[config.mk]
export PLATFORM = asap7
export DESIGN_NAME = mem_stage
export DESIGN_NICKNAME = d
export VERILOG_FILES = /design/src/rtl/mem_stage_pkg.sv /design/src/rtl/mem_stage_dmem_if_fsm.sv /design/src/rtl/mem_stage.sv
export SDC_FILE = /design/constraint.sdc
export NUM_CORES = 1
export LEC_CHECK = 0
export ABC_AREA = 1
export BUFFER_PORTS_ARGS = -buffer_cell BUFx2_ASAP7_75t_R
export CAP_MARGIN = 15
export CORE_UTILIZATION = 62
export CORNER = BC
export CTS_CLUSTER_SIZE = 30
export DETAILED_ROUTE_END_ITERATION = 16
export HOLD_SLACK_MARGIN = 12.0
export PLACE_DENSITY = 0.95
export SLEW_MARGIN = 10
export SYNTH_ARGS = -nofsm -noshare
export SYNTH_HDL_FRONTEND = slang
export SYNTH_HIERARCHICAL = 1
export SYNTH_MINIMUM_KEEP_SIZE = 0
export SYNTH_SLANG_ARGS = --single-unit
[constraint.sdc]
# times in ps, capacitances in fF
create_clock -name clk -period 655 [get_ports clk]
set_clock_uncertainty 15 [all_clocks]
set_input_delay 98.25 -clock clk [delete_from_list [all_inputs] [get_ports clk]]
set_output_delay 98.25 -clock clk [all_outputs]
set_load 0.5 [all_outputs]
[src/rtl/mem_stage_pkg.sv]
// Shared encodings and stage bundles for the memory pipeline stage.
// The pipeline fields are grouped into structs so hold and writeback registers move as one unit.
package mem_stage_pkg;

  typedef enum logic [1:0] {
    MEM_NONE = 2'b00,
    MEM_LD   = 2'b01,
    MEM_ST   = 2'b10
  } mem_ctrl_e;

  typedef enum logic [1:0] {
    TRD_NONE  = 2'b00,
    TRD_KILL  = 2'b01,
    TRD_SLEEP = 2'b10,
    TRD_WAKE  = 2'b11
  } trd_ctrl_e;

  typedef enum logic {
    ST_IDLE = 1'b0,
    ST_BUSY = 1'b1
  } mem_state_e;

  // Everything the stage needs from execute. Only the word address is kept.
  typedef struct packed {
    logic [29:0] waddr;
    logic [31:0] ins;
    logic [31:0] pc;
    logic [31:0] data;
    logic [4:0]  reg_wr;
    logic        wr_en;
    logic        wb_sel;
    logic [1:0]  mem_ctrl;
    logic [1:0]  trd_ctrl;
  } stage_t;

  // Everything writeback sees.
  typedef struct packed {
    logic [31:0] pc;
    logic [31:0] ins;
    logic [31:0] data;
    logic [4:0]  reg_wr;
    logic        wr_en;
  } wb_t;

  function automatic logic is_load(input logic [1:0] ctrl);
    return ctrl == MEM_LD;
  endfunction

  function automatic logic is_store(input logic [1:0] ctrl);
    return ctrl == MEM_ST;
  endfunction

  // The encoding 2'b11 is illegal and behaves as no access.
  function automatic logic is_access(input logic [1:0] ctrl);
    return is_load(ctrl) || is_store(ctrl);
  endfunction

endpackage

[src/rtl/mem_stage_dmem_if_fsm.sv]
// Data-memory handshake: IDLE/BUSY state machine, hold registers and timeout counter.
// Decides when the instruction in the stage retires and resolves its writeback value.
module dmem_if_fsm
  import mem_stage_pkg::*;
#(
  parameter int TIMEOUT_CYC = 255,
  parameter int TRD_W       = 3
) (
  input  logic             clk,
  input  logic             rst,
  input  logic             flush_i,
  input  stage_t           stage_i,
  input  logic [TRD_W-1:0] trd_i,
  input  logic [TRD_W-1:0] obj_trd_i,
  input  logic             misalign_i,
  output logic             dmem_req_o,
  output logic             dmem_we_o,
  output logic [31:0]      dmem_addr_o,
  output logic [31:0]      dmem_wdata_o,
  input  logic             dmem_ack_i,
  input  logic [31:0]      dmem_rdata_i,
  output logic             stall_o,
  output logic             retire_o,
  output logic             abort_o,
  output wb_t              ret_o,
  output logic [1:0]       ret_trd_ctrl_o,
  output logic [TRD_W-1:0] ret_trd_o,
  output logic [TRD_W-1:0] ret_obj_o
);

  localparam int CNT_W = $clog2(TIMEOUT_CYC + 1);
  localparam logic [CNT_W-1:0] CNT_LAST = CNT_W'(TIMEOUT_CYC - 1);

  mem_state_e       state_q, state_d;
  stage_t           hold_q, hold_d;
  logic [TRD_W-1:0] hold_trd_q, hold_trd_d;
  logic [TRD_W-1:0] hold_obj_q, hold_obj_d;
  logic [CNT_W-1:0] cnt_q, cnt_d;

  stage_t           cur;
  logic [TRD_W-1:0] cur_trd, cur_obj;
  logic             req, stall, retire, abort;

  // NOTE: every signal written here gets a default first, so no path leaves a latch behind.
  always_comb begin
    state_d    = state_q;
    hold_d     = hold_q;
    hold_trd_d = hold_trd_q;
    hold_obj_d = hold_obj_q;
    cnt_d      = '0;
    cur        = stage_i;
    cur_trd    = trd_i;
    cur_obj    = obj_trd_i;
    req        = 1'b0;
    stall      = 1'b0;
    retire     = 1'b0;
    abort      = 1'b0;

    if (state_q == ST_BUSY) begin
      // A started access always finishes; flush is not looked at here.
      cur     = hold_q;
      cur_trd = hold_trd_q;
      cur_obj = hold_obj_q;
      req     = 1'b1;
      cnt_d   = (cnt_q == '1) ? cnt_q : cnt_q + 1'b1;
      if (dmem_ack_i) begin
        retire  = 1'b1;
        state_d = ST_IDLE;
        cnt_d   = '0;
      end else if (cnt_q == CNT_LAST) begin
        retire  = 1'b1;
        abort   = 1'b1;
        state_d = ST_IDLE;
        cnt_d   = '0;
      end else begin
        stall = 1'b1;
      end
    end else if (!flush_i) begin
      retire = 1'b1;
      if (is_access(stage_i.mem_ctrl)) begin
        if (misalign_i) begin
          abort = 1'b1;
        end else begin
          req = 1'b1;
          if (!dmem_ack_i) begin
            retire     = 1'b0;
            stall      = 1'b1;
            state_d    = ST_BUSY;
            hold_d     = stage_i;
            hold_trd_d = trd_i;
            hold_obj_d = obj_trd_i;
          end
        end
      end
    end
  end

  always_comb begin
    ret_o        = '0;
    ret_o.pc     = cur.pc;
    ret_o.ins    = cur.ins;
    ret_o.reg_wr = cur.reg_wr;
    if (abort) begin
      ret_o.data  = '0;
      ret_o.wr_en = 1'b0;
    end else if (is_load(cur.mem_ctrl)) begin
      ret_o.data  = dmem_rdata_i;
      ret_o.wr_en = cur.wr_en;
    end else if (is_store(cur.mem_ctrl)) begin
      ret_o.data  = cur.data;
      ret_o.wr_en = 1'b0;
    end else begin
      ret_o.data  = cur.data;
      ret_o.wr_en = cur.wr_en & ~cur.wb_sel;
    end
  end

  // Reset is folded into the combinational outputs so an abandoned request drops at once.
  assign dmem_req_o     = req & ~rst;
  assign stall_o        = stall & ~rst;
  assign dmem_we_o      = dmem_req_o & is_store(cur.mem_ctrl);
  assign dmem_addr_o    = dmem_req_o ? {cur.waddr, 2'b00} : '0;
  assign dmem_wdata_o   = dmem_req_o ? cur.data : '0;
  assign retire_o       = retire;
  assign abort_o        = abort;
  assign ret_trd_ctrl_o = cur.trd_ctrl;
  assign ret_trd_o      = cur_trd;
  assign ret_obj_o      = cur_obj;

  // NOTE: state uses non-blocking assignments only; the hold registers are plain flops and
  // are reset along with everything else so no stale request fields survive a reset.
  always_ff @(posedge clk or posedge rst) begin
    if (rst) begin
      state_q    <= ST_IDLE;
      hold_q     <= '0;
      hold_trd_q <= '0;
      hold_obj_q <= '0;
      cnt_q      <= '0;
    end else begin
      state_q    <= state_d;
      hold_q     <= hold_d;
      hold_trd_q <= hold_trd_d;
      hold_obj_q <= hold_obj_d;
      cnt_q      <= cnt_d;
    end
  end

endmodule

[src/rtl/mem_stage.sv]
// Pipeline memory stage: data-memory access, thread commands and the *_wb registers.
// Build option MEM_ALIGN_CHECK_EN rejects misaligned accesses instead of truncating the address.
module mem_stage
  import mem_stage_pkg::*;
#(
  parameter int TIMEOUT_CYC = 255,
  parameter int TRD_W       = 3
) (
  input  logic             clk,
  input  logic             rst,
  input  logic [31:0]      addr_mem,
  input  logic [31:0]      ins_mem,
  input  logic [31:0]      pc_mem,
  input  logic [31:0]      exe_data_mem,
  input  logic [TRD_W-1:0] trd_mem,
  input  logic [4:0]       reg_wr_mem,
  input  logic             wr_en_mem,
  input  logic             wb_sel_mem,
  input  logic [1:0]       mem_ctrl_mem,
  input  logic [1:0]       trd_ctrl_mem,
  input  logic [TRD_W-1:0] obj_trd_mem,
  input  logic             flushMEM,
  output logic             dmem_req,
  output logic             dmem_we,
  output logic [31:0]      dmem_addr,
  output logic [31:0]      dmem_wdata,
  input  logic             dmem_ack,
  input  logic [31:0]      dmem_rdata,
  output logic             trd_cmd_en,
  output logic [1:0]       trd_cmd,
  output logic [TRD_W-1:0] trd_cmd_id,
  output logic             stall_mem,
  output logic             mem_err,
  output logic [31:0]      pc_wb,
  output logic [31:0]      ins_wb,
  output logic [TRD_W-1:0] trd_wb,
  output logic [4:0]       reg_wr_wb,
  output logic [31:0]      wb_data_wb,
  output logic             wr_en_wb
);

  stage_t           stage;
  logic             misalign;
  logic             retire, abort;
  wb_t              ret;
  logic [1:0]       ret_trd_ctrl;
  logic [TRD_W-1:0] ret_trd, ret_obj;

  assign stage = '{
    waddr:    addr_mem[31:2],
    ins:      ins_mem,
    pc:       pc_mem,
    data:     exe_data_mem,
    reg_wr:   reg_wr_mem,
    wr_en:    wr_en_mem,
    wb_sel:   wb_sel_mem,
    mem_ctrl: mem_ctrl_mem,
    trd_ctrl: trd_ctrl_mem
  };

`ifdef MEM_ALIGN_CHECK_EN
  assign misalign = (addr_mem[1:0] != 2'b00);
`else
  assign misalign = 1'b0;
`endif

  dmem_if_fsm #(
    .TIMEOUT_CYC(TIMEOUT_CYC),
    .TRD_W      (TRD_W)
  ) u_dmem_if (
    .clk           (clk),
    .rst           (rst),
    .flush_i       (flushMEM),
    .stage_i       (stage),
    .trd_i         (trd_mem),
    .obj_trd_i     (obj_trd_mem),
    .misalign_i    (misalign),
    .dmem_req_o    (dmem_req),
    .dmem_we_o     (dmem_we),
    .dmem_addr_o   (dmem_addr),
    .dmem_wdata_o  (dmem_wdata),
    .dmem_ack_i    (dmem_ack),
    .dmem_rdata_i  (dmem_rdata),
    .stall_o       (stall_mem),
    .retire_o      (retire),
    .abort_o       (abort),
    .ret_o         (ret),
    .ret_trd_ctrl_o(ret_trd_ctrl),
    .ret_trd_o     (ret_trd),
    .ret_obj_o     (ret_obj)
  );

  wb_t              wb_q, wb_d;
  logic [TRD_W-1:0] trd_wb_q, trd_wb_d;
  logic             cmd_en_q, cmd_en_d;
  logic [1:0]       cmd_q, cmd_d;
  logic [TRD_W-1:0] cmd_id_q, cmd_id_d;
  logic             err_q, err_d;

  // Anything that does not retire this cycle (stall, flush) leaves a zero bubble in WB.
  // The thread command fires only on retirement, so a stalled instruction pulses once.
  always_comb begin
    wb_d     = '0;
    trd_wb_d = '0;
    cmd_en_d = 1'b0;
    cmd_d    = TRD_NONE;
    cmd_id_d = '0;
    err_d    = abort;
    if (retire) begin
      wb_d     = ret;
      trd_wb_d = ret_trd;
      if (ret_trd_ctrl != TRD_NONE) begin
        cmd_en_d = 1'b1;
        cmd_d    = ret_trd_ctrl;
        cmd_id_d = ret_obj;
      end
    end
  end

  always_ff @(posedge clk or posedge rst) begin
    if (rst) begin
      wb_q     <= '0;
      trd_wb_q <= '0;
      cmd_en_q <= 1'b0;
      cmd_q    <= TRD_NONE;
      cmd_id_q <= '0;
      err_q    <= 1'b0;
    end else begin
      wb_q     <= wb_d;
      trd_wb_q <= trd_wb_d;
      cmd_en_q <= cmd_en_d;
      cmd_q    <= cmd_d;
      cmd_id_q <= cmd_id_d;
      err_q    <= err_d;
    end
  end

  assign pc_wb      = wb_q.pc;
  assign ins_wb     = wb_q.ins;
  assign wb_data_wb = wb_q.data;
  assign reg_wr_wb  = wb_q.reg_wr;
  assign wr_en_wb   = wb_q.wr_en;
  assign trd_wb     = trd_wb_q;
  assign trd_cmd_en = cmd_en_q;
  assign trd_cmd    = cmd_q;
  assign trd_cmd_id = cmd_id_q;
  assign mem_err    = err_q;

endmodule

### After elaboration in Yosys (flattened, before gate mapping)

Index checks and enable logic that the tools add are counted.

* memories kept: 0
* ROM bits: 0
* word-level logic and storage cells: 82
* output and inout bits: 179
* memory bits (writable): 0
* input bits: 181
* bits in registers: 264
* latch bits: 0

* reductions and logical operators: 3
* multipliers: 0
* equality and inequality tests: 7
* bitwise logic cells: 9
* mux-type cells: 39
* add/sub/neg operators: 1
* shift-type cells: 0
* divide/modulo/power cells: 0
* $lt $le $gt $ge: 0

Operators with widths (count)
* 137-bit 2-to-1 mux: 1
* 32-bit 2-to-1 mux: 4
* 102-bit 2-to-1 mux: 1
* 8-bit 2-to-1 mux: 4
* 1-bit 2-to-1 mux: 22
* 8-bit equality test, second input constant: 2
* 3-bit 2-to-1 mux: 5
* 8-bit by 1-bit adder with 8-bit output, second input constant: 1
* 1-bit inverter: 5
* 1-bit bitwise AND: 4
* 2-bit by 1-bit equality test with 1-bit output, second input constant: 2
* 2-bit equality test, second input constant: 2
* 2-bit 2-to-1 mux: 2
* 4-bit inequality test, second input constant: 1
* 4-bit AND reduction: 1
* 2-bit nonzero test: 1
* 1-bit logical OR: 1

### Logic depth before layout (Yosys ltp)

Gate-level depths: netlist (run 1).

* depth in word-level cells: 7
* depth in mapped cells: 10
* mapped depth without buffers: 8

### Cells and area by module

The synthesis (run 1) kept the hierarchy.

By module, submodules not included
* dmem_if_fsm: instances 1, seq. area each 57.620 um2, area an instance 185.093 um2, cells an instance 1429
* mem_stage: instances 1, seq. area each 42.457 um2, area an instance 58.626 um2, cells an instance 354

### Least setup slack after synthesis (run 1)

Ideal clock, no wire load.

* kind: input to output
* start point: in mem_ctrl_mem[0]
* end point: out dmem_addr[10]
* required time: 541.8 ps
* stages: 6
* data arrival time: 210.6 ps
* buffers on the path: 2
* slack: 331.2 ps
* cells stage by stage: XNOR2x2 NOR2x1 AOI21x1 BUFx3 BUFx3 NOR3x1

* word-level cells in the longest chain between the ends: 7
* elaborated cells on any way between the ends: 8
* those cells by class: 2 x eq/ne; 4 x mux; 1 x bitwise; 1 x reduce/logical

Ends and longest elaborated chain
* start: declaration: line mem_stage.sv:19 `input logic [1:0] mem_ctrl_mem,`
* 2-bit by 1-bit equality test with 1-bit output or 2-bit equality test (tied branches): line mem_stage_pkg.sv:46, mem_stage_pkg.sv:50
* 1-bit logical OR (*): line mem_stage_pkg.sv:55 `return is_load(ctrl) || is_store(ctrl);`
* 1-bit 2-to-1 mux (*): line mem_stage_dmem_if_fsm.sv:80 `if (is_access(stage_i.mem_ctrl)) begin`
* 1-bit 2-to-1 mux (*): line mem_stage_dmem_if_fsm.sv:78 `end else if (!flush_i) begin`
* 1-bit 2-to-1 mux (*): line mem_stage_dmem_if_fsm.sv:59 `if (state_q == ST_BUSY) begin`
* 1-bit bitwise AND (*): line mem_stage_dmem_if_fsm.sv:119 `assign dmem_req_o = req & ~rst;`
* 32-bit 2-to-1 mux (*): line mem_stage_dmem_if_fsm.sv:122 `assign dmem_addr_o = dmem_req_o ? {cur.waddr, 2'b00} : '0;`
* end: declaration: line mem_stage.sv:25 `output logic [31:0] dmem_addr,`

Mark *: on every way between the ends. The rest lies on a longest branch, timed or not.

### Worst setup path after layout (run 1)

* start point: reg u_dmem_if.state_q
* end point: out dmem_wdata[27]

* word-level cells in the longest chain between the ends: 3
* elaborated cells on any way between the ends: 4
* those cells by class: 3 x mux; 1 x bitwise

Ends and longest elaborated chain
* start: declaration: line mem_stage_dmem_if_fsm.sv:34 `mem_state_e state_q, state_d;`
* start signal: assignment: line mem_stage_dmem_if_fsm.sv:140 `state_q <= state_d;`
* 1-bit 2-to-1 mux: line mem_stage_dmem_if_fsm.sv:59
* 1-bit bitwise AND: line mem_stage_dmem_if_fsm.sv:119
* 32-bit 2-to-1 mux (*): line mem_stage_dmem_if_fsm.sv:123 `assign dmem_wdata_o = dmem_req_o ? cur.data : '0;`
* end: declaration: line mem_stage.sv:26 `output logic [31:0] dmem_wdata,`

Marked as above.

==> metrics.txt, run 1 <==
CP startpoint kind=flip-flop; Die H=21.8 um; crit-path leading delay family=buffers and inverters; M2 Use GR=0.291; r2r startpoint=u_dmem_if/state_q$_DFF_PP0_; Setup crit end kind=output port; clock network fraction of total power=0.302; Final Hold Viols=0; crit path to=dmem_wdata[27]; PortBufs=355; part of the power in registers=0.384; final setup vio count=0; nets=2515; H-tree depth=1; Synth Warn #=33; clock buffer depth=3; critical path class=reg2out; all-layer global routing usage=0.133; fmax=1940 MHz; P_int=1.17 mW; Max VDD drop=2.47 mV; die area=476 um^2; M4 Usage GRT=0.0407; dpl cells=2444; root buf cell=BUFx4; post-layout util=0.739; sw power=0.639 mW; slowest CP cell=BUFx3; vias in the first global route=16.3k; grt M3 use=0.279; FP Rows=73; initial core utilization=0.626; routed len/inst=2.12 um; CP Cell Sequence=BUFx6f > BUFx3 > NOR2x1 > AOI21x1 > NOR3x1 > BUFx2; CTS tree=built; Vias per Instance=6.84; setup_tns=0 ps; Post-CTS Resized=0; area leader, netlist=DFFASRHQNx1; top cell type's share of synthesized area=0.411; Worst-Skew Late Latency=78 ps; WHS=21.2 ps; fin worst setup slack=140 ps; gr busiest metal=M2; proportion of layout cells with a drive suffix above 1=0.256; DR DRC count=0; worst endpoint required time=542 ps; crit-path max FO=76; status=completed; pre-CTS worst setup slack=217 ps; Buf/Inv on CP=3; WP depth=6; area grow syn2layout=18.1%; placed wire-length estimate=3.71 mm; Synth Register Bits=264; design area=288 um^2; Comb power frac=0.315; clk slew on worst S/H paths=13 ps; final max-slew violation count=0; static leakage=130 nW; pwr/cell area=6280 nW/um^2; reg2reg path depth=7; Via Count=17.1k; TritonCTS Buffers=31; first-pass GRT wire length=8.37 mm; sequential element share of the synthesized area=0.411; HP Class=in2reg; period utilization=0.786; initial DRC count=310; fillers=1648; Ant. Diodes=0; Ports=360; post-route ant nets=0; Core Region=390 um^2; Synth Instances=1783; setup bufs post-CTS=0; Switching Fraction=0.353; Worst path max stage delay=69 ps; WP data arrival=402 ps; Final Non-Filler Cells=2504; routability cong.=0.581; worst r2r dst=u_dmem_if/hold_q[80]$_DFFE_PP0P_; critical path startpoint=u_dmem_if/state_q$_DFF_PP0_; syn_area_per_cell=0.137 um^2; Post-DP Area=278 um^2; unrepaired setup endpoints after global routing=no; largest cells by area after synthesis=DFFASRHQNx1, NAND3x1, OAI21x1, NAND2x1, NOR2x1; final WL=5.32 mm; synth unique cells=26; CTS sink count=264; Syn Std Cell Area=244 um^2; DRT Pass-1 Iters=6; largest net degree at the start of global routing=140; Power, Total=1.81 mW; Slew headroom=0.0900; minimum clock period=515 ps; die width=21.8 um; reg2reg setup slack=252 ps; maxcap violations=0; worst slew pin tran=291 ps; cts-stage hold buffer count=0; Remaining Overflow, GRT=0
[power groups by stage]
stage | registers [mW] | clock network [mW] | logic [mW]
2_1_floorplan | 0.697 | 0 | 0.456
3_3_place_gp | 0.700 | 0 | 0.547
3_5_place_dp | 0.703 | 0 | 0.559
4_1_cts | 0.693 | 0.547 | 0.562
5_1_grt | 0.698 | 0.567 | 0.595
6_report | 0.693 | 0.545 | 0.569
[sequential cells by signal, indices dropped and copies added, names as in the netlist, 2 cells and up]
| register | count |
|---|---|
| u_dmem_if/hold_q | 137 |
| reg_wr_wb | 5 |
| wb_data_wb | 32 |
| trd_cmd | 2 |
| pc_wb | 32 |
| trd_wb | 3 |
| trd_cmd_id | 3 |
| u_dmem_if/cnt_q | 8 |
| u_dmem_if/hold_obj_q | 3 |
| ins_wb | 32 |
| u_dmem_if/hold_trd_q | 3 |
[cell families (layout without fill, tap and decap cells)]
logic type	Yosys count	in the layout	synth area share
DFF	264	264	0.411
other	4	269	0.000718
AOI/OAI and AO/OA	334	334	0.149
buffers and inverters	445	755	0.101
xor gates and xnor gates	6	6	0.00395
and+or+nand+nor	730	730	0.335
[worst min-delay path, cell delays in order]
cell and delay (ps):
BUFx2 12, NAND3x1 10, NAND2x1 6
[cells in the mapped netlist]
cell         count
BUFx2           86
DFFASRHQNx1    264
NAND2x1        190
AO21x1          78
AOI21x1         72
BUFx6f           4
OA21x2          30
OAI21x1        154
NOR3x2           1
NOR2x1         190
BUFx4f           3
INVx5            1
INVx1          303
AND2x4           1
NOR3x1          95
NOR2x2           1
XNOR2x2          3
INVx2            3
BUFx3           45
NAND2x2          1
TIEHIx1          2
OR2x2            1
TIELOx1          2
XOR2x2           3
AND2x2         107
NAND3x1        143
[routing by layer]
metal / vias to the layer above / wire [um]
M1: 6327 / -
M4: 255 / 725
M2: 9172 / 1640
M3: 1367 / 2680
M5: 2 / 263
M7: - / 0
M6: 0 / 0
[how the worst min path moves through the flow]
stage	from	to	depth (start not counted)
2_1_floorplan	u_dmem_if/cnt_q[7]$_DFFE_PP0P_	u_dmem_if/cnt_q[7]$_DFFE_PP0P_	1
3_3_place_gp	u_dmem_if/cnt_q[7]$_DFFE_PP0P_	u_dmem_if/cnt_q[7]$_DFFE_PP0P_	1
3_5_place_dp	u_dmem_if/cnt_q[7]$_DFFE_PP0P_	u_dmem_if/cnt_q[7]$_DFFE_PP0P_	1
4_1_cts	obj_trd_mem[1]	u_dmem_if/hold_obj_q[1]$_DFFE_PP0P_	3
5_1_grt	addr_mem[26]	u_dmem_if/hold_q[131]$_DFFE_PP0P_	3
6_report	addr_mem[26]	u_dmem_if/hold_q[131]$_DFFE_PP0P_	3
[cells in the final DEF, fill, tap and decap left out, types with 72 or more instances in the layout]
cell / instances
AND2x2: 107
OAI21x1: 154
TIEHIx1: 264
NOR3x1: 95
NAND3x1: 143
AO21x1: 78
NOR2x1: 189
DFFASRHQNx1: 264
AOI21x1: 72
INVx1: 301
BUFx2: 365
NAND2x1: 190
[layout make-up]
cell class / instances / area, um^2 / share of cell area
tap: 146 / 4.26 / 0.0148
tie: 269 / 11.8 / 0.0409
clock inverter: 2 / 0.160 / 0.000557
inverter: 307 / 13.6 / 0.0472
sequential: 264 / 100 / 0.348
multi-input combinational: 1070 / 119 / 0.413
timing repair buffer: 391 / 30.7 / 0.107
clock buffer: 55 / 8.44 / 0.0293
Note: power is estimated with default switching activity, not from simulation.
==> inputs of run 2 (changes only) <==
--- a/config.mk
+++ b/config.mk
@@ -8,7 +8,7 @@
 export ABC_AREA = 1
 export BUFFER_PORTS_ARGS = -buffer_cell BUFx2_ASAP7_75t_R
 export CAP_MARGIN = 15
-export CORE_UTILIZATION = 62
+export CORE_UTILIZATION = 57
 export CORNER = BC
 export CTS_CLUSTER_SIZE = 30
 export DETAILED_ROUTE_END_ITERATION = 16
==> constraint.sdc (replaced) <==
# times in ps, capacitances in fF
create_clock -name clk -period 520 [get_ports clk]
set_clock_uncertainty 15 [all_clocks]
set_input_delay 78 -clock clk [delete_from_list [all_inputs] [get_ports clk]]
set_output_delay 78 -clock clk [all_outputs]
set_load 0.5 [all_outputs]
==> metrics.txt, run 2 (same netlist as run 1, synthesis figures left out) <==
WP data arrival=374 ps (-28 ps); maxcap violations=0 (unchanged); Core Region=423 um^2 (+8.7%); die width=22.7 um (+3.9%); Setup crit end kind=output port; clock buffer depth=3 (unchanged); Via Count=19.2k (+12%); minimum clock period=467 ps; nets=2745 (+9.1%); pre-CTS worst setup slack=161 ps (-56.2 ps); first-pass GRT wire length=9.44 mm (+13%); worst slew pin tran=250 ps (-41.0 ps); CTS tree=built; FP Rows=76 (+4.1%); area grow syn2layout=24.9%; commonest cells after routing, fill and taps aside=BUFx2, INVx1, DFFASRHQNx1, TIEHIx1, NAND2x1; clk slew on worst S/H paths=14 ps (about the same); final max-slew violation count=0 (unchanged); static leakage=141 nW (+8.0%); pwr/cell area=7700 nW/um^2 (+23%); proportion of layout cells with a drive suffix above 1=0.321 (+0.0656); Remaining Overflow, GRT=0 (unchanged); PortBufs=355 (unchanged); HP Class=in2reg; Die H=22.7 um (+3.9%); setup bufs post-CTS=0 (unchanged); routability cong.=0.562 (-3.2%); post-layout util=0.719 (-0.0196); most common cell after layout, fill and taps aside=BUFx2; Worst-Skew Late Latency=77 ps (about the same); unrepaired setup endpoints after global routing=no; status=completed; DR DRC count=0 (unchanged); worst endpoint required time=427 ps (-115 ps); DRT Pass-1 Iters=6 (unchanged); final WL=6.40 mm (+20%); Post-DP Area=279 um^2 (+0.17%); initial DRC count=394 (+27%); dpl cells=2454 (+0.41%); routed len/inst=2.34 um (+10%); CTS sink count=264 (unchanged); Ports=360 (unchanged); TritonCTS Buffers=30 (-3.2%); Final Hold Viols=0 (unchanged); design area=304 um^2 (+5.8%); Final Non-Filler Cells=2738 (+9.3%); Post-CTS Resized=0 (unchanged); largest net degree at the start of global routing=119 (-15%); Slew headroom=0.218 (+0.128); WHS=15.4 ps (-5.85 ps); initial core utilization=0.576 (-0.0499); vias in the first global route=17.9k (+10%); fin worst setup slack=53.3 ps (-86.8 ps); fmax=2140 MHz; Biggest register=u_dmem_if/hold_q; Vias per Instance=6.99 (+2.3%); placed wire-length estimate=3.83 mm (+3.5%); root buf cell=BUFx4; crit-path max FO=66 (-13%); period utilization=0.898; final setup vio count=0 (unchanged); die area=514 um^2 (+8.0%); Ant. Diodes=0 (unchanged); max reg flops=137 (unchanged); CP startpoint kind=flip-flop; setup_tns=0 ps (unchanged); critical path class=reg2out; H-tree depth=1 (unchanged); all-layer global routing usage=0.141 (+0.00861); Power, Total=2.34 mW (+30%); Max VDD drop=3.16 mV (+28%); post-route ant nets=0 (unchanged)
run 2: cell count changes in the layout (fill, tap and decap cells not counted), sizes merged:
cell  previous run  this run
BUF            446       674
run 2: final timing paths:
kind	end	cells after the start	startpoint	slack [ps]
setup reg to reg	ins_wb[26]$_DFF_PP0_	6	u_dmem_if/state_q$_DFF_PP0_	140
setup / recovery	dmem_addr[5]	6	u_dmem_if/state_q$_DFF_PP0_	53
max in group asynchronous	u_dmem_if/hold_q[74]$_DFFE_PP0P_	4	rst	290
hold reg to reg	u_dmem_if/cnt_q[7]$_DFFE_PP0P_	1	u_dmem_if/cnt_q[7]$_DFFE_PP0P_	27
hold / removal	u_dmem_if/hold_q[32]$_DFFE_PP0P_	4	exe_data_mem[21]	15
min in group asynchronous	trd_cmd_id[2]$_DFF_PP0_	3	rst	67
run 2: critical path, stage by stage, from the launching register on:
cell and delay (ps):
DFFASRHQNx1 64, BUFx6f 29, BUFx16f 48, NAND2x1 27
OA21x2 20, NOR3x1 11, BUFx2 17
run 2: final cells by class:
class	instances	area, um^2
clock buffer	52	8.31
clock inverter	2	0.146
fill	1632	119
inverter	307	13.6
multi-input combinational	1070	119
sequential	264	100
tap	152	4.43
tie	269	11.8
timing repair buffer	622	47.3
run 2: power by group:
part	total, mW	switching [mW]	leakage [nW]	internal [mW]
clock	0.699	0.289	7.26	0.410
combinational	0.768	0.462	104	0.306
sequential	0.877	0.0950	29.2	0.782
run 2: routing by layer:
metal / wire (um) / GRT usage / part of all wire
M2: 1850 / 0.297 / 0.29
M3: 3380 / 0.313 / 0.53
M4: 815 / 0.0329 / 0.13
M5: 342 / 0.0433 / 0.053
M6: 0 / 0 / 0
M7: 4 / 0.000881 / 0.00063
run 2: timing repair:
item / 4_1_cts / 5_1_grt
hold buffers: 190 / 38
setup endpoints to repair: 0 / 0
endpoints found under the hold margin: 205 / 38
==> inputs of run 3 (changes only) <==
--- a/config.mk
+++ b/config.mk
@@ -5,15 +5,14 @@
 export SDC_FILE = /design/constraint.sdc
 export NUM_CORES = 1
 export LEC_CHECK = 0
-export ABC_AREA = 1
 export BUFFER_PORTS_ARGS = -buffer_cell BUFx2_ASAP7_75t_R
 export CAP_MARGIN = 15
-export CORE_UTILIZATION = 57
+export CORE_UTILIZATION = 55
 export CORNER = BC
 export CTS_CLUSTER_SIZE = 30
 export DETAILED_ROUTE_END_ITERATION = 16
 export HOLD_SLACK_MARGIN = 12.0
-export PLACE_DENSITY = 0.95
+export PLACE_DENSITY = 0.83
 export SLEW_MARGIN = 10
 export SYNTH_ARGS = -nofsm -noshare
 export SYNTH_HDL_FRONTEND = slang
==> metrics.txt, run 3 <==
status=completed; Slew headroom=0.353 (+0.135); Synth Register Bits=264 (unchanged); WP data arrival=364 ps (-9 ps); top cell type's share of synthesized area=0.506 (+0.0953); setup_tns=0 ps (unchanged); PortBufs=355 (unchanged); ys async rst share=1.00 (unchanged); critical path class=reg2out; Ports=360 (unchanged); worst endpoint required time=427 ps (about the same); DRT Pass-1 Iters=4 (-2); slowest CP cell=DFFASRHQNx1; CTS tree=built; FP Rows=69 (-9.2%); WHS=18.0 ps (+2.61 ps); final setup vio count=0 (unchanged); Worst-Skew Late Latency=76 ps (about the same); most common cell after layout, fill and taps aside=BUFx2; Worst path max stage delay=73 ps (+9 ps); routability cong.=0.591 (+5.1%); Vias per Instance=6.61 (-5.5%); Die H=21.0 um (-7.6%); predominant post-synthesis flop cell=DFFASRHQNx1; crit-path max FO=78 (+18%); fillers=1580 (-3.2%); post-route ant nets=0 (unchanged); count leader, synth=OA21x2; largest net degree at the start of global routing=83 (-30%); final WL=4.79 mm (-25%); Remaining Overflow, GRT=0 (unchanged); minimum clock period=457 ps (-9.32 ps); Power, Total=2.18 mW (-6.9%); max reg flops=137 (unchanged); fmax=2190 MHz (+2.0%); area leader, netlist=DFFASRHQNx1; die width=21.0 um (-7.6%); Synth Warn #=33 (unchanged); syn_area_per_cell=0.146 um^2 (+6.7%); initial DRC count=283 (-28%); period utilization=0.880 (-0.0179); Core Region=352 um^2 (-17%); Via Count=15.7k (-18%); unrepaired setup endpoints after global routing=no; nets=2394 (-13%); design area=262 um^2 (-14%); maxcap violations=0 (unchanged); Max VDD drop=2.66 mV (-16%); placed wire-length estimate=3.04 mm (-21%); DR DRC count=0 (unchanged); initial core utilization=0.562 (-0.0140); clk slew on worst S/H paths=13 ps (about the same); CTS sink count=264 (unchanged); Setup crit end kind=output port; Syn Std Cell Area=198 um^2 (-19%); area grow syn2layout=32.3%; vias in the first global route=14.8k (-17%); H-tree depth=1 (unchanged); static leakage=140 nW (-0.33%); Synth Instances=1356 (-24%); worst slew pin tran=207 ps (-43.1 ps); synth unique cells=28 (+7.7%); pwr/cell area=8340 nW/um^2 (+8.3%); Ant. Diodes=0 (unchanged); first-pass GRT wire length=7.42 mm (-21%); sequential element share of the synthesized area=0.506 (+0.0953); proportion of layout cells with a drive suffix above 1=0.533 (+0.212); root buf cell=BUFx4; Biggest register=u_dmem_if/hold_q; Post-DP Area=233 um^2 (-16%); commonest cells in the netlist=OA21x2, NAND2x1, DFFASRHQNx1; routed len/inst=2.02 um (-13%); HP Class=in2reg; commonest cells after routing, fill and taps aside=BUFx2, OA21x2, NAND2x1, DFFASRHQNx1, TIEHIx1; Final Hold Viols=0 (unchanged); CP Cell Sequence=INVx5 > BUFx6f > NAND2x1 > AND3x1 > BUFx2; Post-CTS Resized=0 (unchanged); final max-slew violation count=0 (unchanged); CP startpoint kind=flip-flop; clock buffer depth=3 (unchanged); TritonCTS Buffers=30 (unchanged); all-layer global routing usage=0.128 (-0.0134); die area=439 um^2 (-15%); largest cells by area after synthesis=DFFASRHQNx1, OA21x2, NAND2x1, AND2x2, INVx1
## run 3: layout make-up
type,count,area [um^2],area share
Clock inverter,1,0.0729,0.000279
Multi-Input combinational cell,861,82.9,0.317
Sequential cell,264,100,0.383
Timing Repair Buffer,660,49.3,0.189
Clock buffer,49,7.81,0.0299
Tap cell,138,4.02,0.0154
Inverter,126,5.61,0.0215
Tie cell,270,11.8,0.0451
## run 3: final timing paths
check / start / to / slack, ps / cells past startpoint
setup reg to reg: u_dmem_if/state_q$_DFF_PP0_ / pc_wb[24]$_DFF_PP0_ / 149 / 6
hold / removal: pc_mem[30] / u_dmem_if/hold_q[73]$_DFFE_PP0P_ / 18 / 3
max in group asynchronous: rst / pc_wb[23]$_DFF_PP0_ / 340 / 4
min in group asynchronous: rst / u_dmem_if/hold_q[13]$_DFFE_PP0P_ / 21 / 4
setup / recovery: u_dmem_if/state_q$_DFF_PP0_ / dmem_wdata[27] / 63 / 5
hold reg to reg: u_dmem_if/hold_q[4]$_DFFE_PP0P_ / u_dmem_if/hold_q[4]$_DFFE_PP0P_ / 33 / 2
## run 3: cells by family after synthesis
kind of cell / share of synthesized area
xor+xnor: 0.00251
other cells: 0.000885
compound gates: 0.178
flops: 0.506
buf+inv: 0.0742
simple gates: 0.238
## run 3: per-layer routing
metal,part of all wire,wire length [um],track usage,vias up
M7,0,0,0,-
M5,0.061,292,0.0418,0
M3,0.51,2420,0.272,1304
M1,-,-,-,5799
M6,0,0,0,0
M2,0.31,1470,0.274,8280
M4,0.13,605,0.0382,274
## run 3: report_power, final
group	internal, mW	switching [mW]	leakage, nW
clock network	0.383	0.269	6.76
registers	0.821	0.102	31.0
logic	0.356	0.249	103
total	1.56	0.621	140
## run 3: critical path, delay by kind of cell, from the launching register on
kind          cells  cell delay, ps
flops             1              73
simple gates      2              60
buf+inv           3              99
## run 3: metrics by stage
step,setup slack (ps),utilization,cells
after floorplan,142,-,1622
after global placement,158,0.660,2032
after detailed placement,156,0.662,2034
after CTS,90.8,0.739,2349
after global routing,62.0,0.743,2369
final,62.6,0.743,2369
## run 3: timing repair
action,4_1_cts,5_1_grt
hold buffers,265,20
setup buffers,0,0
hold endpoints to repair,222,20
